File: src/rtl/pulse_scheduler_pkg.sv
// Shared types and helpers for the pulse scheduler.
//   pulse_scheduler_state_t : IDLE / PULSE / GAP sequencing states
//   channel_index_width()   : width of a channel index, never below 1 bit
package pulse_scheduler_pkg;

    typedef enum logic [1:0] {
        IDLE  = 2'd0,
        PULSE = 2'd1,
        GAP   = 2'd2
    } pulse_scheduler_state_t;

    function automatic int channel_index_width(input int channels);
        return (channels <= 1) ? 1 : $clog2(channels);
    endfunction

endpackage

File: src/rtl/round_robin_arbiter.sv
// Combinational round-robin arbiter.
//   req_i         : request vector, one bit per requester
//   last_grant_i  : index granted most recently; search starts just above it
//   grant_valid_o : at least one request present
//   grant_idx_o   : first requester found after last_grant_i, wrapping
module round_robin_arbiter #(
    parameter int N  = 3,
    parameter int IW = 2
) (
    input  logic [N-1:0]  req_i,
    input  logic [IW-1:0] last_grant_i,
    output logic          grant_valid_o,
    output logic [IW-1:0] grant_idx_o
);

    // Two descending passes: the lower bank (indices <= last grant) is the
    // fallback, the upper bank (indices > last grant) overrides it. Scanning
    // downwards leaves the lowest index of the winning bank in place.
    always_comb begin
        grant_valid_o = 1'b0;
        grant_idx_o   = '0;
        for (int i = N - 1; i >= 0; i--) begin
            if (req_i[i] && (i <= int'(last_grant_i))) begin
                grant_valid_o = 1'b1;
                grant_idx_o   = IW'(i);
            end
        end
        for (int i = N - 1; i >= 0; i--) begin
            if (req_i[i] && (i > int'(last_grant_i))) begin
                grant_valid_o = 1'b1;
                grant_idx_o   = IW'(i);
            end
        end
    end

endmodule

File: src/rtl/pulse_scheduler.sv
// Multi-channel pulse scheduler: counts per-channel request cycles and
// replays them one at a time as isolated single-cycle pulses.
//   clock         : rising-edge clock
//   resetn        : asynchronous active-low reset
//   pulse_in      : per-channel request, one pulse per high cycle
//   busy          : per-channel pending counter is saturated
//   pulse_out     : registered single-cycle output pulse
//   pulse_channel : registered source index of the current/last pulse
//
// state | meaning
// IDLE  | nothing pending, waiting for a request
// PULSE | pulse_out high for the granted channel
// GAP   | mandatory low cycle; next grant evaluated here
module pulse_scheduler
    import pulse_scheduler_pkg::*;
#(
    parameter  int CHANNELS            = 3,
    parameter  int PULSE_COUNTER_WIDTH = 3,
    localparam int CHANNEL_INDEX_WIDTH = channel_index_width(CHANNELS)
) (
    input  logic                           clock,
    input  logic                           resetn,
    input  logic [CHANNELS-1:0]            pulse_in,
    output logic [CHANNELS-1:0]            busy,
    output logic                           pulse_out,
    output logic [CHANNEL_INDEX_WIDTH-1:0] pulse_channel
);

    localparam int CIW = CHANNEL_INDEX_WIDTH;
    localparam int W   = PULSE_COUNTER_WIDTH;
    localparam logic [W-1:0] CNT_MAX = '1;
    localparam logic [W-1:0] CNT_ONE = W'(1);

    pulse_scheduler_state_t state_q, state_d;
    logic [W-1:0]           count_q [CHANNELS];
    logic [W-1:0]           count_d [CHANNELS];
    logic [CIW-1:0]         last_grant_q;
    logic                   pulse_out_q;
    logic [CIW-1:0]         pulse_channel_q;

    logic [CHANNELS-1:0]    pending;
    logic [CHANNELS-1:0]    granted;
    logic                   grant_valid;
    logic [CIW-1:0]         grant_idx;
    logic                   grant_en;

    // A fresh request counts as pending in its own cycle so that an idle
    // scheduler can answer with one cycle of latency.
    always_comb begin
        pending = '0;
        busy    = '0;
        for (int i = 0; i < CHANNELS; i++) begin
            pending[i] = (count_q[i] != '0) | pulse_in[i];
            busy[i]    = (count_q[i] == CNT_MAX);
        end
    end

    round_robin_arbiter #(
        .N  (CHANNELS),
        .IW (CIW)
    ) u_arbiter (
        .req_i         (pending),
        .last_grant_i  (last_grant_q),
        .grant_valid_o (grant_valid),
        .grant_idx_o   (grant_idx)
    );

    always_comb begin
        state_d  = state_q;
        grant_en = 1'b0;
        unique case (state_q)
            IDLE, GAP: begin
                if (grant_valid) begin
                    grant_en = 1'b1;
                    state_d  = PULSE;
                end else begin
                    state_d  = IDLE;
                end
            end
            PULSE:   state_d = GAP;
            default: state_d = IDLE;
        endcase
    end

    // A grant coinciding with a new request leaves the count untouched, so
    // a saturated channel that is being served loses nothing.
    always_comb begin
        granted = '0;
        for (int i = 0; i < CHANNELS; i++) begin
            granted[i] = grant_en && (grant_idx == CIW'(i));
            count_d[i] = count_q[i];
            if (pulse_in[i] && !granted[i]) begin
                if (!busy[i]) begin
                    count_d[i] = count_q[i] + CNT_ONE;
                end
            end else if (granted[i] && !pulse_in[i]) begin
                count_d[i] = count_q[i] - CNT_ONE;
            end
        end
    end

    always_ff @(posedge clock or negedge resetn) begin
        if (!resetn) begin
            state_q         <= IDLE;
            count_q         <= '{default: '0};
            last_grant_q    <= CIW'(CHANNELS - 1);
            pulse_out_q     <= 1'b0;
            pulse_channel_q <= '0;
        end else begin
            state_q     <= state_d;
            count_q     <= count_d;
            pulse_out_q <= grant_en;
            if (grant_en) begin
                last_grant_q    <= grant_idx;
                pulse_channel_q <= grant_idx;
            end
        end
    end

    assign pulse_out     = pulse_out_q;
    assign pulse_channel = pulse_channel_q;

endmodule

File: config.mk
export PLATFORM = ihp-sg13g2
export DESIGN_NAME = pulse_scheduler
export DESIGN_NICKNAME = d
export VERILOG_FILES = /design/src/rtl/pulse_scheduler_pkg.sv /design/src/rtl/round_robin_arbiter.sv /design/src/rtl/pulse_scheduler.sv
export SDC_FILE = /design/constraint.sdc
export NUM_CORES = 1
export LEC_CHECK = 0
export BUFFER_PORTS_ARGS = -buffer_cell sg13g2_buf_2
export CAP_MARGIN = 20
export CORE_MARGIN = 30
export CORE_UTILIZATION = 30
export DETAILED_ROUTE_END_ITERATION = 8
export SYNTH_ARGS = -nofsm -noshare
export SYNTH_HDL_FRONTEND = slang
export SYNTH_SLANG_ARGS = --single-unit
File: constraint.sdc
create_clock -name clock -period 1.38 [get_ports clock]
set_clock_uncertainty 0.2 [all_clocks]
set_input_delay 0.069 -clock clock [delete_from_list [all_inputs] [get_ports clock]]
set_output_delay 0.069 -clock clock [all_outputs]
set_load 0.01 [all_outputs]
; ---- Word-level counts from Yosys, hierarchy flattened
; Index checks and enable logic that the tools add are counted.
[totals]
word_cells = 84
ff_bits = 16
inputBits = 5
out_inout_bits = 6
[classes]
bitwise_logic = 3
n_addsub = 6
n_eq_ne = 10
n_reduce_logical = 31
muxes = 23
magnitude_cmp = 4
[ops]
columns = cell, count
row1 = 3-bit 2-to-1 mux, 9
row2 = 1-bit logical AND, 13
row3 = 2-bit 2-to-1 mux, 5
row4 = "3-bit by 1-bit adder with 3-bit output, second input constant", 3
row5 = "3-bit == test, second input constant", 3
row6 = 3-bit nonzero test, 3
row7 = "3-bit by 1-bit subtractor with 3-bit output, second input constant", 3
row8 = 1-bit 2-to-1 mux, 8
row9 = 1-bit logical NOT, 6
row10 = "2-bit inequality test, second input constant", 3
row11 = 2-bit AND reduction, 3
row12 = 2-bit nonzero test, 3
row13 = "2-bit by 1-bit == test with 1-bit output, second input constant", 2
row14 = "2-bit == test, second input constant", 2
row15 = 2-bit logical NOT, 2
row16 = 2-bit one-hot mux with 2 select lines, 1
row17 = 1-bit bitwise OR, 3
row18 = "1-bit by 2-bit greater-than comparator with 1-bit output, first input constant", 1
row19 = "2-bit greater-than comparator, first input constant", 1
row20 = "1-bit by 2-bit <= comparator with 1-bit output, first input constant", 1
row21 = "2-bit <= comparator, first input constant", 1
row22 = 2-bit OR reduction, 1

; ---- Longest topological paths before layout
; Gate-level depths: netlist of the first run.
[depth]
depth_word = 15
depth_mapped = 7

; ---- Hierarchy
; A second synthesis of the first run with hierarchy kept.
[hier_totals]
hier_cells = 100
hier_area_um2 = 1525.8
[modules_own_cells]
columns = module, cells_each, instances, seq_area_each_um2, area_each_um2
row1 = pulse_scheduler, 91, 1, 636.9, 1442.3
row2 = round_robin_arbiter, 9, 1, 0.0, 83.5

; ---- Worst setup path after synthesis of the first run
; No wires, ideal clock.
[synth_path]
path_type = flip-flop to flip-flop
from = reg count_q[0] (netlist name)
to = reg count_q[7] (netlist name)
stages_incl_launch_ff = 6
setup_slack_ps = -23
arrival_time_ps = 1084
synth_period_minus_slack_ps = 1403
n_path_buf = 0
path_cell_list = dfrbpq_1 > or4_2 > a221oi_1 > nor2b_2 > and2_1 > mux4_1
[synth_via]
elab_chain_cells = 15
word_cells_on_any_way = 25
classes_between = eq/ne: 1 / mux: 13 / bitwise: 1 / reduce/logical: 10
[synth_lines]
columns = element, line
row1 = from (decl), pulse_scheduler.sv:35  ; logic [W-1:0] count_q [CHANNELS];
row2 = from (signal assigned), pulse_scheduler.sv:111  ; count_q <= count_d;
row3 = 3-bit nonzero test *, pulse_scheduler.sv:53  ; pending[i] = (count_q[i] != '0) | pulse_in[i];
row4 = 1-bit bitwise OR *, pulse_scheduler.sv:53
row5 = 1-bit logical AND, round_robin_arbiter.sv:23  ; if (req_i[i] && (i <= int'(last_grant_i))) begin
row6 = 1-bit 2-to-1 mux (3 in a row), round_robin_arbiter.sv:23
row7 = 1-bit 2-to-1 mux (2 in a row), round_robin_arbiter.sv:29  ; if (req_i[i] && (i > int'(last_grant_i))) begin
row8 = 1-bit 2-to-1 mux, pulse_scheduler.sv:73  ; if (grant_valid) begin
row9 = 1-bit 2-to-1 mux, pulse_scheduler.sv:71  ; unique case (state_q)
row10 = 1-bit logical AND *, pulse_scheduler.sv:90  ; granted[i] = grant_en && (grant_idx == CIW'(i));
row11 = 1-bit logical NOT, pulse_scheduler.sv:92  ; if (pulse_in[i] && !granted[i]) begin
row12 = 1-bit logical AND, pulse_scheduler.sv:92
row13 = 2-bit inequality test (no source line) / 2-bit nonzero test (equally long branches), -
row14 = 2-bit AND reduction (no source line), -
; Mark *: on every way between the ends. The rest lies on a longest branch, timed or not.
; A chain may end at the register's enable or synchronous reset.

; ---- Final worst setup path of the first run
[layout_path]
from = reg count_q[2] (netlist name)
to = reg count_q[7] (netlist name)
; The elaborated chain is that of the path after synthesis.

==> impl_metrics.json, run 1 <==
{
  "status": "finished, violations left",
  "violations": "setup timing",
  "fin_crit_ns": 1.42,
  "ys.warnings.count": 1,
  "layout-drive-gt1-share": 0.186,
  "final-setup-viol-count": 2,
  "crit_path_top_delay_cell": "or4_2",
  "cts_sinks": 13,
  "die_x_um": 132,
  "fin_tns_setup_ns": -0.0436,
  "grt_setup_unrepaired": "true",
  "diodes": 0,
  "cp-end-kind": "flip-flop",
  "portBuffers": 10,
  "clock_latency_ns": 0.17,
  "grt_pass1_wl_um": 4880,
  "maxSlewViolCount": 0,
  "worst_ir_drop_vdd_uv": 7330,
  "h-tree-depth": 1,
  "seq_area_frac_synth": 0.414,
  "powerDensity_nw_per_um2": 820,
  "dr.pass1.iters": 4,
  "cts.clk_slew.worst_paths_ns": 0.05,
  "vias_per_cell": 6.27,
  "clk_path_buf_depth": 2,
  "crit_top_cell": "buf_1",
  "crit_arrival_ns": 1.28,
  "nets": 146,
  "root_buffer": "buf_4",
  "design.core.area_um2": 4830,
  "required_ns": 1.24,
  "tightest_slew_ns": 0.208,
  "grt_util_all_layers": 0.0240,
  "nFillCells": 326,
  "antenna_found_initial": 0,
  "grt_pass1_vias": 826,
  "drt-total-wl_um": 3190,
  "drc": 0,
  "synth_cells": 101,
  "dieHeight_um": 132,
  "rows": 18,
  "vias": 878,
  "fp.dieArea_um2": 17300,
  "grt_max_degree": 9,
  "synth.distinct_cells": 27,
  "critPathKind": "flip-flop to flip-flop",
  "p_leak_nw": 189,
  "boundaryPins": 11,
  "ys_ff_latch": 13,
  "drv_fanout": 0,
  "start_util": 0.318,
  "syn_avg_cell_area_um2": 15.2,
  "overflow": 0,
  "synth_area_um2": 1540,
  "dp_hpwl_um": 2450,
  "report.final.hold_viol_count": 0,
  "mappedNetlistNets": 106,
  "start_kind": "flip-flop",
  "pre_cts_slack_ns": -0.0357,
  "post-route-period-util": 1.03,
  "cts_made_buffers": 3,
  "cts_tree": "built",
  "wl_per_cell_um": 22.8,
  "fmax_mhz": 705,
  "hold_path.class": "input port to flip-flop",
  "worst_slew_margin_rel": 0.917,
  "setup_slack_ns": -0.0379,
  "ant_nets": 0,
  "n_tap_cell": 0,
  "drtIter0Drc": 37,
  "drv_cap": 0,
  "cp_cell_sequence": "or4_2 -> a221oi_1 -> buf_1 -> buf_1 -> nand2b_1 -> mux4_1",
  "syn_to_final_growth_pct": 22.6,
  "place_congestion": 0.480,
  "path_max_fanout": 3,
  "cpPeakStageDelay_ns": 0.26
}
## final cells by class
type | instances | area (um^2) | area share
Inverter | 10 | 54.4 | 0.0289
Sequential cell | 13 | 644 | 0.342
Clock buffer | 3 | 43.5 | 0.0231
Multi-Input combinational cell | 75 | 831 | 0.441
Timing Repair Buffer | 38 | 305 | 0.162
Clock inverter | 1 | 5.44 | 0.00289
## kinds of logic after synthesis
| kind of cell | count (synthesis) | synth area share |
|---|---|---|
| compound gates | 28 | 0.190 |
| buf+inv | 13 | 0.0649 |
| flops | 13 | 0.414 |
| mux | 3 | 0.0484 |
| simple gates | 44 | 0.282 |
## final timing paths
| path | startpoint | endpoint | slack, ns | cells past startpoint |
|---|---|---|---|---|
| max | count_q[2] | count_q[7] | -0.04 | 6 |
| min | pulse_in[1] | count_q[3] | 0.009 | 4 |
| max reg2reg | count_q[2] | count_q[7] | -0.04 | 6 |
| min reg2reg | pulse_channel[1] | pulse_channel[1] | 0.11 | 1 |
| max in group asynchronous | resetn | last_grant_q[1] | 0.40 | 3 |
| min in group asynchronous | resetn | count_q[3] | 0.30 | 2 |
## where the power goes
part           total, mW  internal, mW  switching (mW)
clock              0.163        0.0824          0.0807
combinational      0.643         0.307           0.336
sequential         0.738         0.673          0.0658
## worst max-delay path, delay by kind of cell (launching register included)
family / cells / cell delay (ns)
AND/OR/NAND/NOR: 2 / 0.34
AO/OA/AOI/OAI: 1 / 0.19
flip-flops: 1 / 0.18
buffers and inverters: 2 / 0.20
multiplexers: 1 / 0.20
## synthesized netlist by cell type
| library cell | number | area share |
|---|---|---|
| and3_1 | 2 | 0.017 |
| nand3b_1 | 1 | 0.0083 |
| mux4_1 | 1 | 0.025 |
| buf_8 | 1 | 0.015 |
| inv_1 | 10 | 0.035 |
| nor2_1 | 3 | 0.014 |
| or2_1 | 3 | 0.018 |
| buf_4 | 1 | 0.0094 |
| a21o_1 | 5 | 0.041 |
| o21ai_1 | 10 | 0.059 |
| and2_1 | 5 | 0.030 |
| and4_1 | 1 | 0.0094 |
| nand3_1 | 3 | 0.018 |
| or4_2 | 1 | 0.011 |
| nor4_1 | 4 | 0.028 |
| nor2b_2 | 1 | 0.0083 |
| a21oi_1 | 8 | 0.047 |
| dfrbpq_1 | 13 | 0.41 |
| nand2b_1 | 4 | 0.024 |
| buf_1 | 1 | 0.0047 |
| nor2b_1 | 2 | 0.012 |
| nor3_1 | 5 | 0.030 |
| a221oi_1 | 3 | 0.028 |
| nand2_1 | 6 | 0.028 |
| or4_1 | 3 | 0.028 |
| mux2_1 | 2 | 0.024 |
| a22oi_1 | 2 | 0.014 |
## routing by layer
metal | global-route usage | routed length, um
Metal5 | 0 | 0
Metal2 | 0.0608 | 1830
Metal3 | 0.0378 | 1320
Metal4 | 0 | 41
## layout by cell type, fill, tap and decap left out, drive strengths merged, types with 3 or more instances in the layout
| master | count |
|---|---|
| a21o | 5 |
| a21oi | 8 |
| a221oi | 3 |
| and2 | 5 |
| buf | 40 |
| dfrbpq | 13 |
| inv | 11 |
| nand2 | 6 |
| nand2b | 4 |
| nand3 | 3 |
| nor2 | 3 |
| nor2b | 3 |
| nor3 | 5 |
| nor4 | 4 |
| o21ai | 10 |
| or2 | 3 |
| or4 | 4 |
## registers in the layout, indices dropped and copies added, names as in the netlist
name           count
last_grant_q       2
state_q            1
pulse_channel      1
count_q            9
## what timing repair did
item / 4_1_cts / 5_1_grt
resized for setup: 1 / 9
pin swaps: 3 / 10
endpoints found under the hold margin: 6 / 0
hold buffers: 1 / 0
setup endpoints to repair: 5 / 9
cloned: 0 / 0
setup buffers: 3 / 6
## per-stage QoR
| stage | instance area, um^2 | utilization | hold slack (ns) | total power, mW | cells |
|---|---|---|---|---|---|
| CTS | 1800 | 0.373 | 0.00811 | 1.50 | 134 |
| detailed placement | 1710 | 0.355 | 0.105 | 1.32 | 126 |
| global route | 1880 | 0.390 | 0.0440 | 1.64 | 140 |
| global placement | 1710 | 0.355 | 0.0988 | 1.29 | 126 |
| finish | 1880 | 0.390 | 0.00888 | 1.54 | 140 |
| floorplan | 1540 | - | -0.0340 | 1.15 | 101 |
Power figures use the tool's default switching activity.
==> run 2: changes to the inputs <==
--- a/config.mk
+++ b/config.mk
@@ -5,6 +5,7 @@
 export SDC_FILE = /design/constraint.sdc
 export NUM_CORES = 1
 export LEC_CHECK = 0
+export ABC_AREA = 1
 export BUFFER_PORTS_ARGS = -buffer_cell sg13g2_buf_2
 export CAP_MARGIN = 20
 export CORE_MARGIN = 30
==> run 2 against run 1 <==
- the run still ends with setup timing unresolved
- first-iteration DRC count decreased by 41%
- flip-flop and latch count unchanged
- cell count increased by 7.9%
- synthesized cell count increased by 5.9%
- die area decreased by 1.9%
- total power increased by 36%
- sequential share of layout area decreased by 0.42 points
- setup slack got worse by 0.032 ns
- hold slack improved by 0.0015 ns
- non-clock buffer count increased by 3
- register-to-register slack got worse by 0.03 ns
- largest power group is now combinational logic
==> impl_metrics.json, run 2 <==
{
  "status": "finished, violations left",
  "violations": "setup timing",
  "syn_to_final_growth_pct": 29.0,
  "n_tap_cell": 0,
  "seqPwrFrac": 0.416,
  "root_buffer": "buf_4",
  "wl_per_cell_um": 19.4,
  "rows": 18,
  "synthTopCellsByArea": "dfrbpq_1 (43%), nand2_1 (11%), nand2_2 (5.1%)",
  "clock_latency_ns": 0.18,
  "worst_slew_margin_rel": 0.917,
  "cp_cell_sequence": "nor2_2 -> nand2_2 -> nor2_1 -> a21oi_2 -> nand3_1 -> buf_2 -> nand2_2 -> o21ai_1 -> nand2_2 -> xnor2_1",
  "vias_per_cell": 5.10,
  "h-tree-depth": 1,
  "hold_depth": 5,
  "design.core.area_um2": 4740,
  "crit_path_top_delay_cell": "dfrbpq_2",
  "ys_ff_latch": 13,
  "yosys.area.top_type": "dfrbpq_1",
  "tightest_slew_ns": 0.207,
  "crit_top_cell": "nand2_2",
  "clk_path_buf_depth": 2,
  "wl_metal4_um": 58,
  "netSwitchingPower_mw": 0.738,
  "drv_cap": 0,
  "portBuffers": 10,
  "boundaryPins": 11,
  "die_x_um": 130,
  "cp-end-kind": "flip-flop",
  "ant_nets": 0,
  "critPathKind": "flip-flop to flip-flop",
  "internal-power_mw": 1.36,
  "maxSlewViolCount": 0,
  "layout_common_cells": "buf_1 (29), nand2_1 (16), nand2_2 (14)",
  "p_leak_nw": 183,
  "setup_slack_ns": -0.0694,
  "final-setup-viol-count": 9,
  "start_util": 0.313,
  "overflow": 0,
  "clockPowerShare": 0.077,
  "synth.most_common_cell": "nand2_1",
  "fp.dieArea_um2": 17000,
  "hold_path.class": "input port to flip-flop",
  "cts.clk_slew.worst_paths_ns": 0.04,
  "powerDensity_nw_per_um2": 1100,
  "fin_crit_ns": 1.45,
  "seq_area_frac_synth": 0.430,
  "crit_arrival_ns": 1.31,
  "layout-drive-gt1-share": 0.351,
  "dp_hpwl_um": 2130,
  "place_congestion": 0.482,
  "r2r_cells": 10,
  "finalNonFillerCells": 151,
  "nets": 157,
  "regMostFlops": "count_q",
  "cpPeakStageDelay_ns": 0.20,
  "synth_cells": 107,
  "synth_common_cells": "nand2_1 (23), dfrbpq_1 (13), inv_1 (11)",
  "dieHeight_um": 130,
  "synth.distinct_cells": 21,
  "swShare": 0.351,
  "grt_setup_unrepaired": "true",
  "yosys_most_used_dff": "dfrbpq_1",
  "report.final.hold_viol_count": 0,
  "worst_ir_drop_vdd_uv": 9340,
  "start_kind": "flip-flop",
  "drv_fanout": 0,
  "cts_tree": "built",
  "grt_util_all_layers": 0.0235,
  "dpl.cell_count": 132,
  "largest_reg_flops": 9,
  "mappedNetlistNets": 112,
  "largestRegisters": "count_q (9), last_grant_q (2)",
  "cts_made_buffers": 3,
  "drc": 0,
  "netlist.area_leader.share": 0.430,
  "required_ns": 1.24,
  "fin_util": 0.404,
  "grt_max_degree": 9,
  "comb_power_share": 0.507,
  "diodes": 0,
  "drt-total-wl_um": 2920,
  "grt_pass1_wl_um": 4670,
  "metal2_length_um": 1860,
  "whs_ns": 0.0104,
  "fmax_mhz": 690,
  "dr.pass1.iters": 4,
  "vias": 770,
  "path_max_fanout": 3,
  "ys.warnings.count": 1,
  "dr_wl_metal3_um": 1000,
  "cts_sinks": 13,
  "syn_avg_cell_area_um2": 13.9,
  "post-route-period-util": 1.05,
  "drtIter0Drc": 22,
  "synth_area_um2": 1480,
  "antenna_found_initial": 0,
  "layout_commonest_cell": "buf_1",
  "grt_pass1_vias": 782
}
==> run 2: cell count changes after synthesis, moves of 5 or more <==
| cell | delta |
|---|---|
| nand2_2 | +7 |
| nor2_1 | +7 |
| and2_1 | -5 |
| nand2_1 | +17 |
| nand3_1 | +5 |
| xnor2_1 | +5 |
| a21oi_1 | -5 |
==> run 2: routing by layer <==
metal   vias up  global-route usage  share of wire
Metal5        -                   0              0
Metal4        0                   0          0.020
Metal3       12              0.0342           0.34
Metal2      329              0.0632           0.64
Metal1      429                   -              -
==> run 2: power by group through the flow <==
stage	Clock, mW	Sequential, mW	Combinational (mW)
5_1_grt	0.178	0.888	1.18
6_report	0.163	0.875	1.06
3_5_place_dp	0	0.863	0.886
3_3_place_gp	0	0.862	0.842
4_1_cts	0.167	0.875	1.01
2_1_floorplan	0	0.869	0.606
==> run 2: critical path: cells and delay by family, from the launching register on <==
kind                   cells  cell delay (ns)
XOR/XNOR                   1             0.09
AO/OA/AOI/OAI              2             0.28
AND/OR/NAND/NOR            6             0.46
buffers and inverters      1             0.10
flip-flops                 1             0.20
==> run 2: final timing paths <==
path | from | end | slack, ns
worst max register to register | count_q[7] | count_q[2] | -0.07
worst max-delay path | count_q[7] | count_q[2] | -0.07
worst min-delay path | pulse_in[2] | count_q[2] | 0.01
min in group asynchronous | resetn | count_q[5] | 0.32
worst min register to register | pulse_channel[1] | pulse_channel[1] | 0.11
max in group asynchronous | resetn | count_q[0] | 0.41
==> run 2: cells by family after synthesis <==
family	after synthesis	synth area share
AO/OA/AOI/OAI	11	0.0734
XOR/XNOR	8	0.0783
AND/OR/NAND/NOR	57	0.328
multiplexers	1	0.0135
buffers and inverters	17	0.0771
flip-flops	13	0.430
==> run 2: repair_timing <==
item | in CTS | in global routing
resized for setup | 18 | 3
hold buffers | 1 | 0
endpoints found under the hold margin | 7 | 0
endpoints found under the setup margin | 7 | 9
setup buffers | 11 | 3
pin swaps | 8 | 10
==> run 2: through the flow <==
step	cell area (um^2)	setup WS, ns	power (mW)	TNS (ns)
after CTS	1880	-0.0545	2.05	-0.181
after detailed placement	1680	-0.0633	1.75	-0.267
final	1910	-0.0694	2.10	-0.385
after global routing	1910	-0.153	2.25	-1.17
after floorplan	1480	0.0396	1.47	0
after global placement	1680	-0.0184	1.70	-0.0184
==> run 2: area by class of cell <==
type	count	area, um^2
fillers	320	2820
clock buffers	3	43.5
repair buffers	41	327
inverters	16	111
multi-input cells	77	780
flip-flops and latches	13	646
clock inverters	1	5.44
==> run 3: changes to the inputs <==
--- a/config.mk
+++ b/config.mk
@@ -8,9 +8,10 @@
 export ABC_AREA = 1
 export BUFFER_PORTS_ARGS = -buffer_cell sg13g2_buf_2
 export CAP_MARGIN = 20
-export CORE_MARGIN = 30
-export CORE_UTILIZATION = 30
+export CORE_AREA = 30 30 93 96
 export DETAILED_ROUTE_END_ITERATION = 8
+export DIE_AREA = 0 0 123 126
+export PLACE_DENSITY = 0.59
 export SYNTH_ARGS = -nofsm -noshare
 export SYNTH_HDL_FRONTEND = slang
 export SYNTH_SLANG_ARGS = --single-unit
==> constraint.sdc (replaced) <==
create_clock -name clock -period 1.5 [get_ports clock]
set_clock_uncertainty 0.2 [all_clocks]
set_input_delay 0.075 -clock clock [delete_from_list [all_inputs] [get_ports clock]]
set_output_delay 0.075 -clock clock [all_outputs]
set_load 0.01 [all_outputs]
==> run 3 against run 2 <==
- clock-buffer cell count stayed put
- the run now ends clean
- highest routed layer unchanged
- routed wire length down 16%
- via count is 11% lower
==> impl_metrics.json, run 3 (synthesized netlist as in run 2, its figures left out) <==
{
  "fmax_mhz": 689,
  "p_leak_nw": 147,
  "totalPowerFinal_mw": 1.71,
  "fin_tns_setup_ns": 0,
  "portBuffers": 10,
  "dr_wl_metal3_um": 1040,
  "diodes": 0,
  "wl_metal4_um": 28,
  "hold_path.class": "input port to flip-flop",
  "antenna_found_initial": 0,
  "ant_nets": 0,
  "path_max_fanout": 3,
  "fp.dieArea_um2": 15500,
  "dp_hpwl_um": 1860,
  "grt_max_degree": 8,
  "start_kind": "flip-flop",
  "fin_crit_ns": 1.45,
  "h-tree-depth": 1,
  "largest_reg_flops": 9,
  "dr.pass1.iters": 4,
  "layout-drive-gt1-share": 0.321,
  "start_util": 0.370,
  "required_ns": 1.36,
  "boundaryPins": 11,
  "cts_made_buffers": 3,
  "cts.clk_slew.worst_paths_ns": 0.08,
  "overflow": 0,
  "drt-total-wl_um": 2440,
  "n_tap_cell": 0,
  "drv_fanout": 0,
  "cts_sinks": 13,
  "grt_util_all_layers": 0.0218,
  "vias_per_cell": 5.09,
  "regMostFlops": "count_q",
  "finalInstanceArea_um2": 1750,
  "crit_arrival_ns": 1.31,
  "grt_setup_unrepaired": "true",
  "dieHeight_um": 126,
  "metal2_length_um": 1370,
  "layout_commonest_cell": "nand2_1",
  "drc": 0,
  "clk_path_buf_depth": 2,
  "design.core.area_um2": 4010,
  "nets": 140,
  "cp-end-kind": "flip-flop",
  "nFillCells": 266,
  "dpl.cell_count": 118,
  "worst_ir_drop_vdd_uv": 5760,
  "largestRegisters": "count_q (9), last_grant_q (2)",
  "vias": 682,
  "clock_latency_ns": 0.17,
  "post-route-period-util": 0.968,
  "powerDensity_nw_per_um2": 975,
  "layout_common_cells": "nand2_1 (20), buf_2 (13), inv_1 (12), buf_1 (12), nand2_2 (10)",
  "syn_to_final_growth_pct": 18.0,
  "die_x_um": 123,
  "wl_per_cell_um": 18.2,
  "report.final.hold_viol_count": 0,
  "grt_pass1_wl_um": 3870,
  "final-setup-viol-count": 0,
  "maxSlewViolCount": 0,
  "place_congestion": 0.488,
  "status": "finished clean",
  "critPathKind": "flip-flop to flip-flop",
  "grt_pass1_vias": 674,
  "placed_cell_area_um2": 1580,
  "root_buffer": "buf_2",
  "rows": 17,
  "drtIter0Drc": 37,
  "drv_cap": 0,
  "worst_slew_margin_rel": 0.915,
  "finalNonFillerCells": 134,
  "cts_tree": "built",
  "tightest_slew_ns": 0.212
}
## run 3: cell type report
class                   instances  area, um^2  share of cell area
multi-input cells              77         751               0.429
flip-flops and latches         13         648               0.370
repair buffers                 24         210               0.120
inverters                      16         107              0.0612
clock buffers                   3        27.2              0.0156
clock inverters                 1        5.44             0.00311
## run 3: stage by stage
stage	setup slack, ns	hold WS [ns]	util
4_1_cts	0.0270	0.000938	0.410
3_5_place_dp	0.0497	0.0861	0.394
2_1_floorplan	0.160	-0.0280	-
6_report	0.0484	0.0123	0.436
5_1_grt	-0.0446	0.0185	0.436
3_3_place_gp	0.0598	0.0881	0.394
## run 3: what timing repair did
action	CTS	global route
hold buffers	2	0
resized for setup	0	11
setup endpoints to repair	0	9
setup buffers	0	10
endpoints found under the hold margin	7	0
## run 3: worst paths after layout
path                                    end  cells past startpoint   startpoint  slack, ns
max in group asynchronous  pulse_channel[1]                      3       resetn       0.52
min                              count_q[8]                      5  pulse_in[0]       0.01
min in group asynchronous   last_grant_q[1]                      2       resetn       0.30
min reg2reg                      count_q[6]                      1   count_q[6]       0.10
max                              count_q[2]                     10   count_q[7]       0.05
max reg2reg                      count_q[2]                     10   count_q[7]       0.05
## run 3: worst max-delay path: stages, from the launching register on
cell and delay [ns]:
dfrbpq_2 0.21, nor2_2 0.08, nand2_2 0.07, nand2b_1 0.09, o21ai_1 0.12, nand3_1 0.18, inv_2 0.07, nand2b_2 0.06
o21ai_1 0.09, nand2_2 0.09, xnor2_1 0.09
## run 3: layer usage
layer	GRT usage	part of all wire	up-vias
Metal3	0.0371	0.43	6
Metal2	0.0520	0.56	285
Metal5	0	0	-
Metal1	-	-	391
Metal4	0	0.011	0
## run 3: power breakdown
part	internal, mW	switching [mW]
clock network	0.0423	0.0696
logic	0.349	0.426
registers	0.731	0.0872
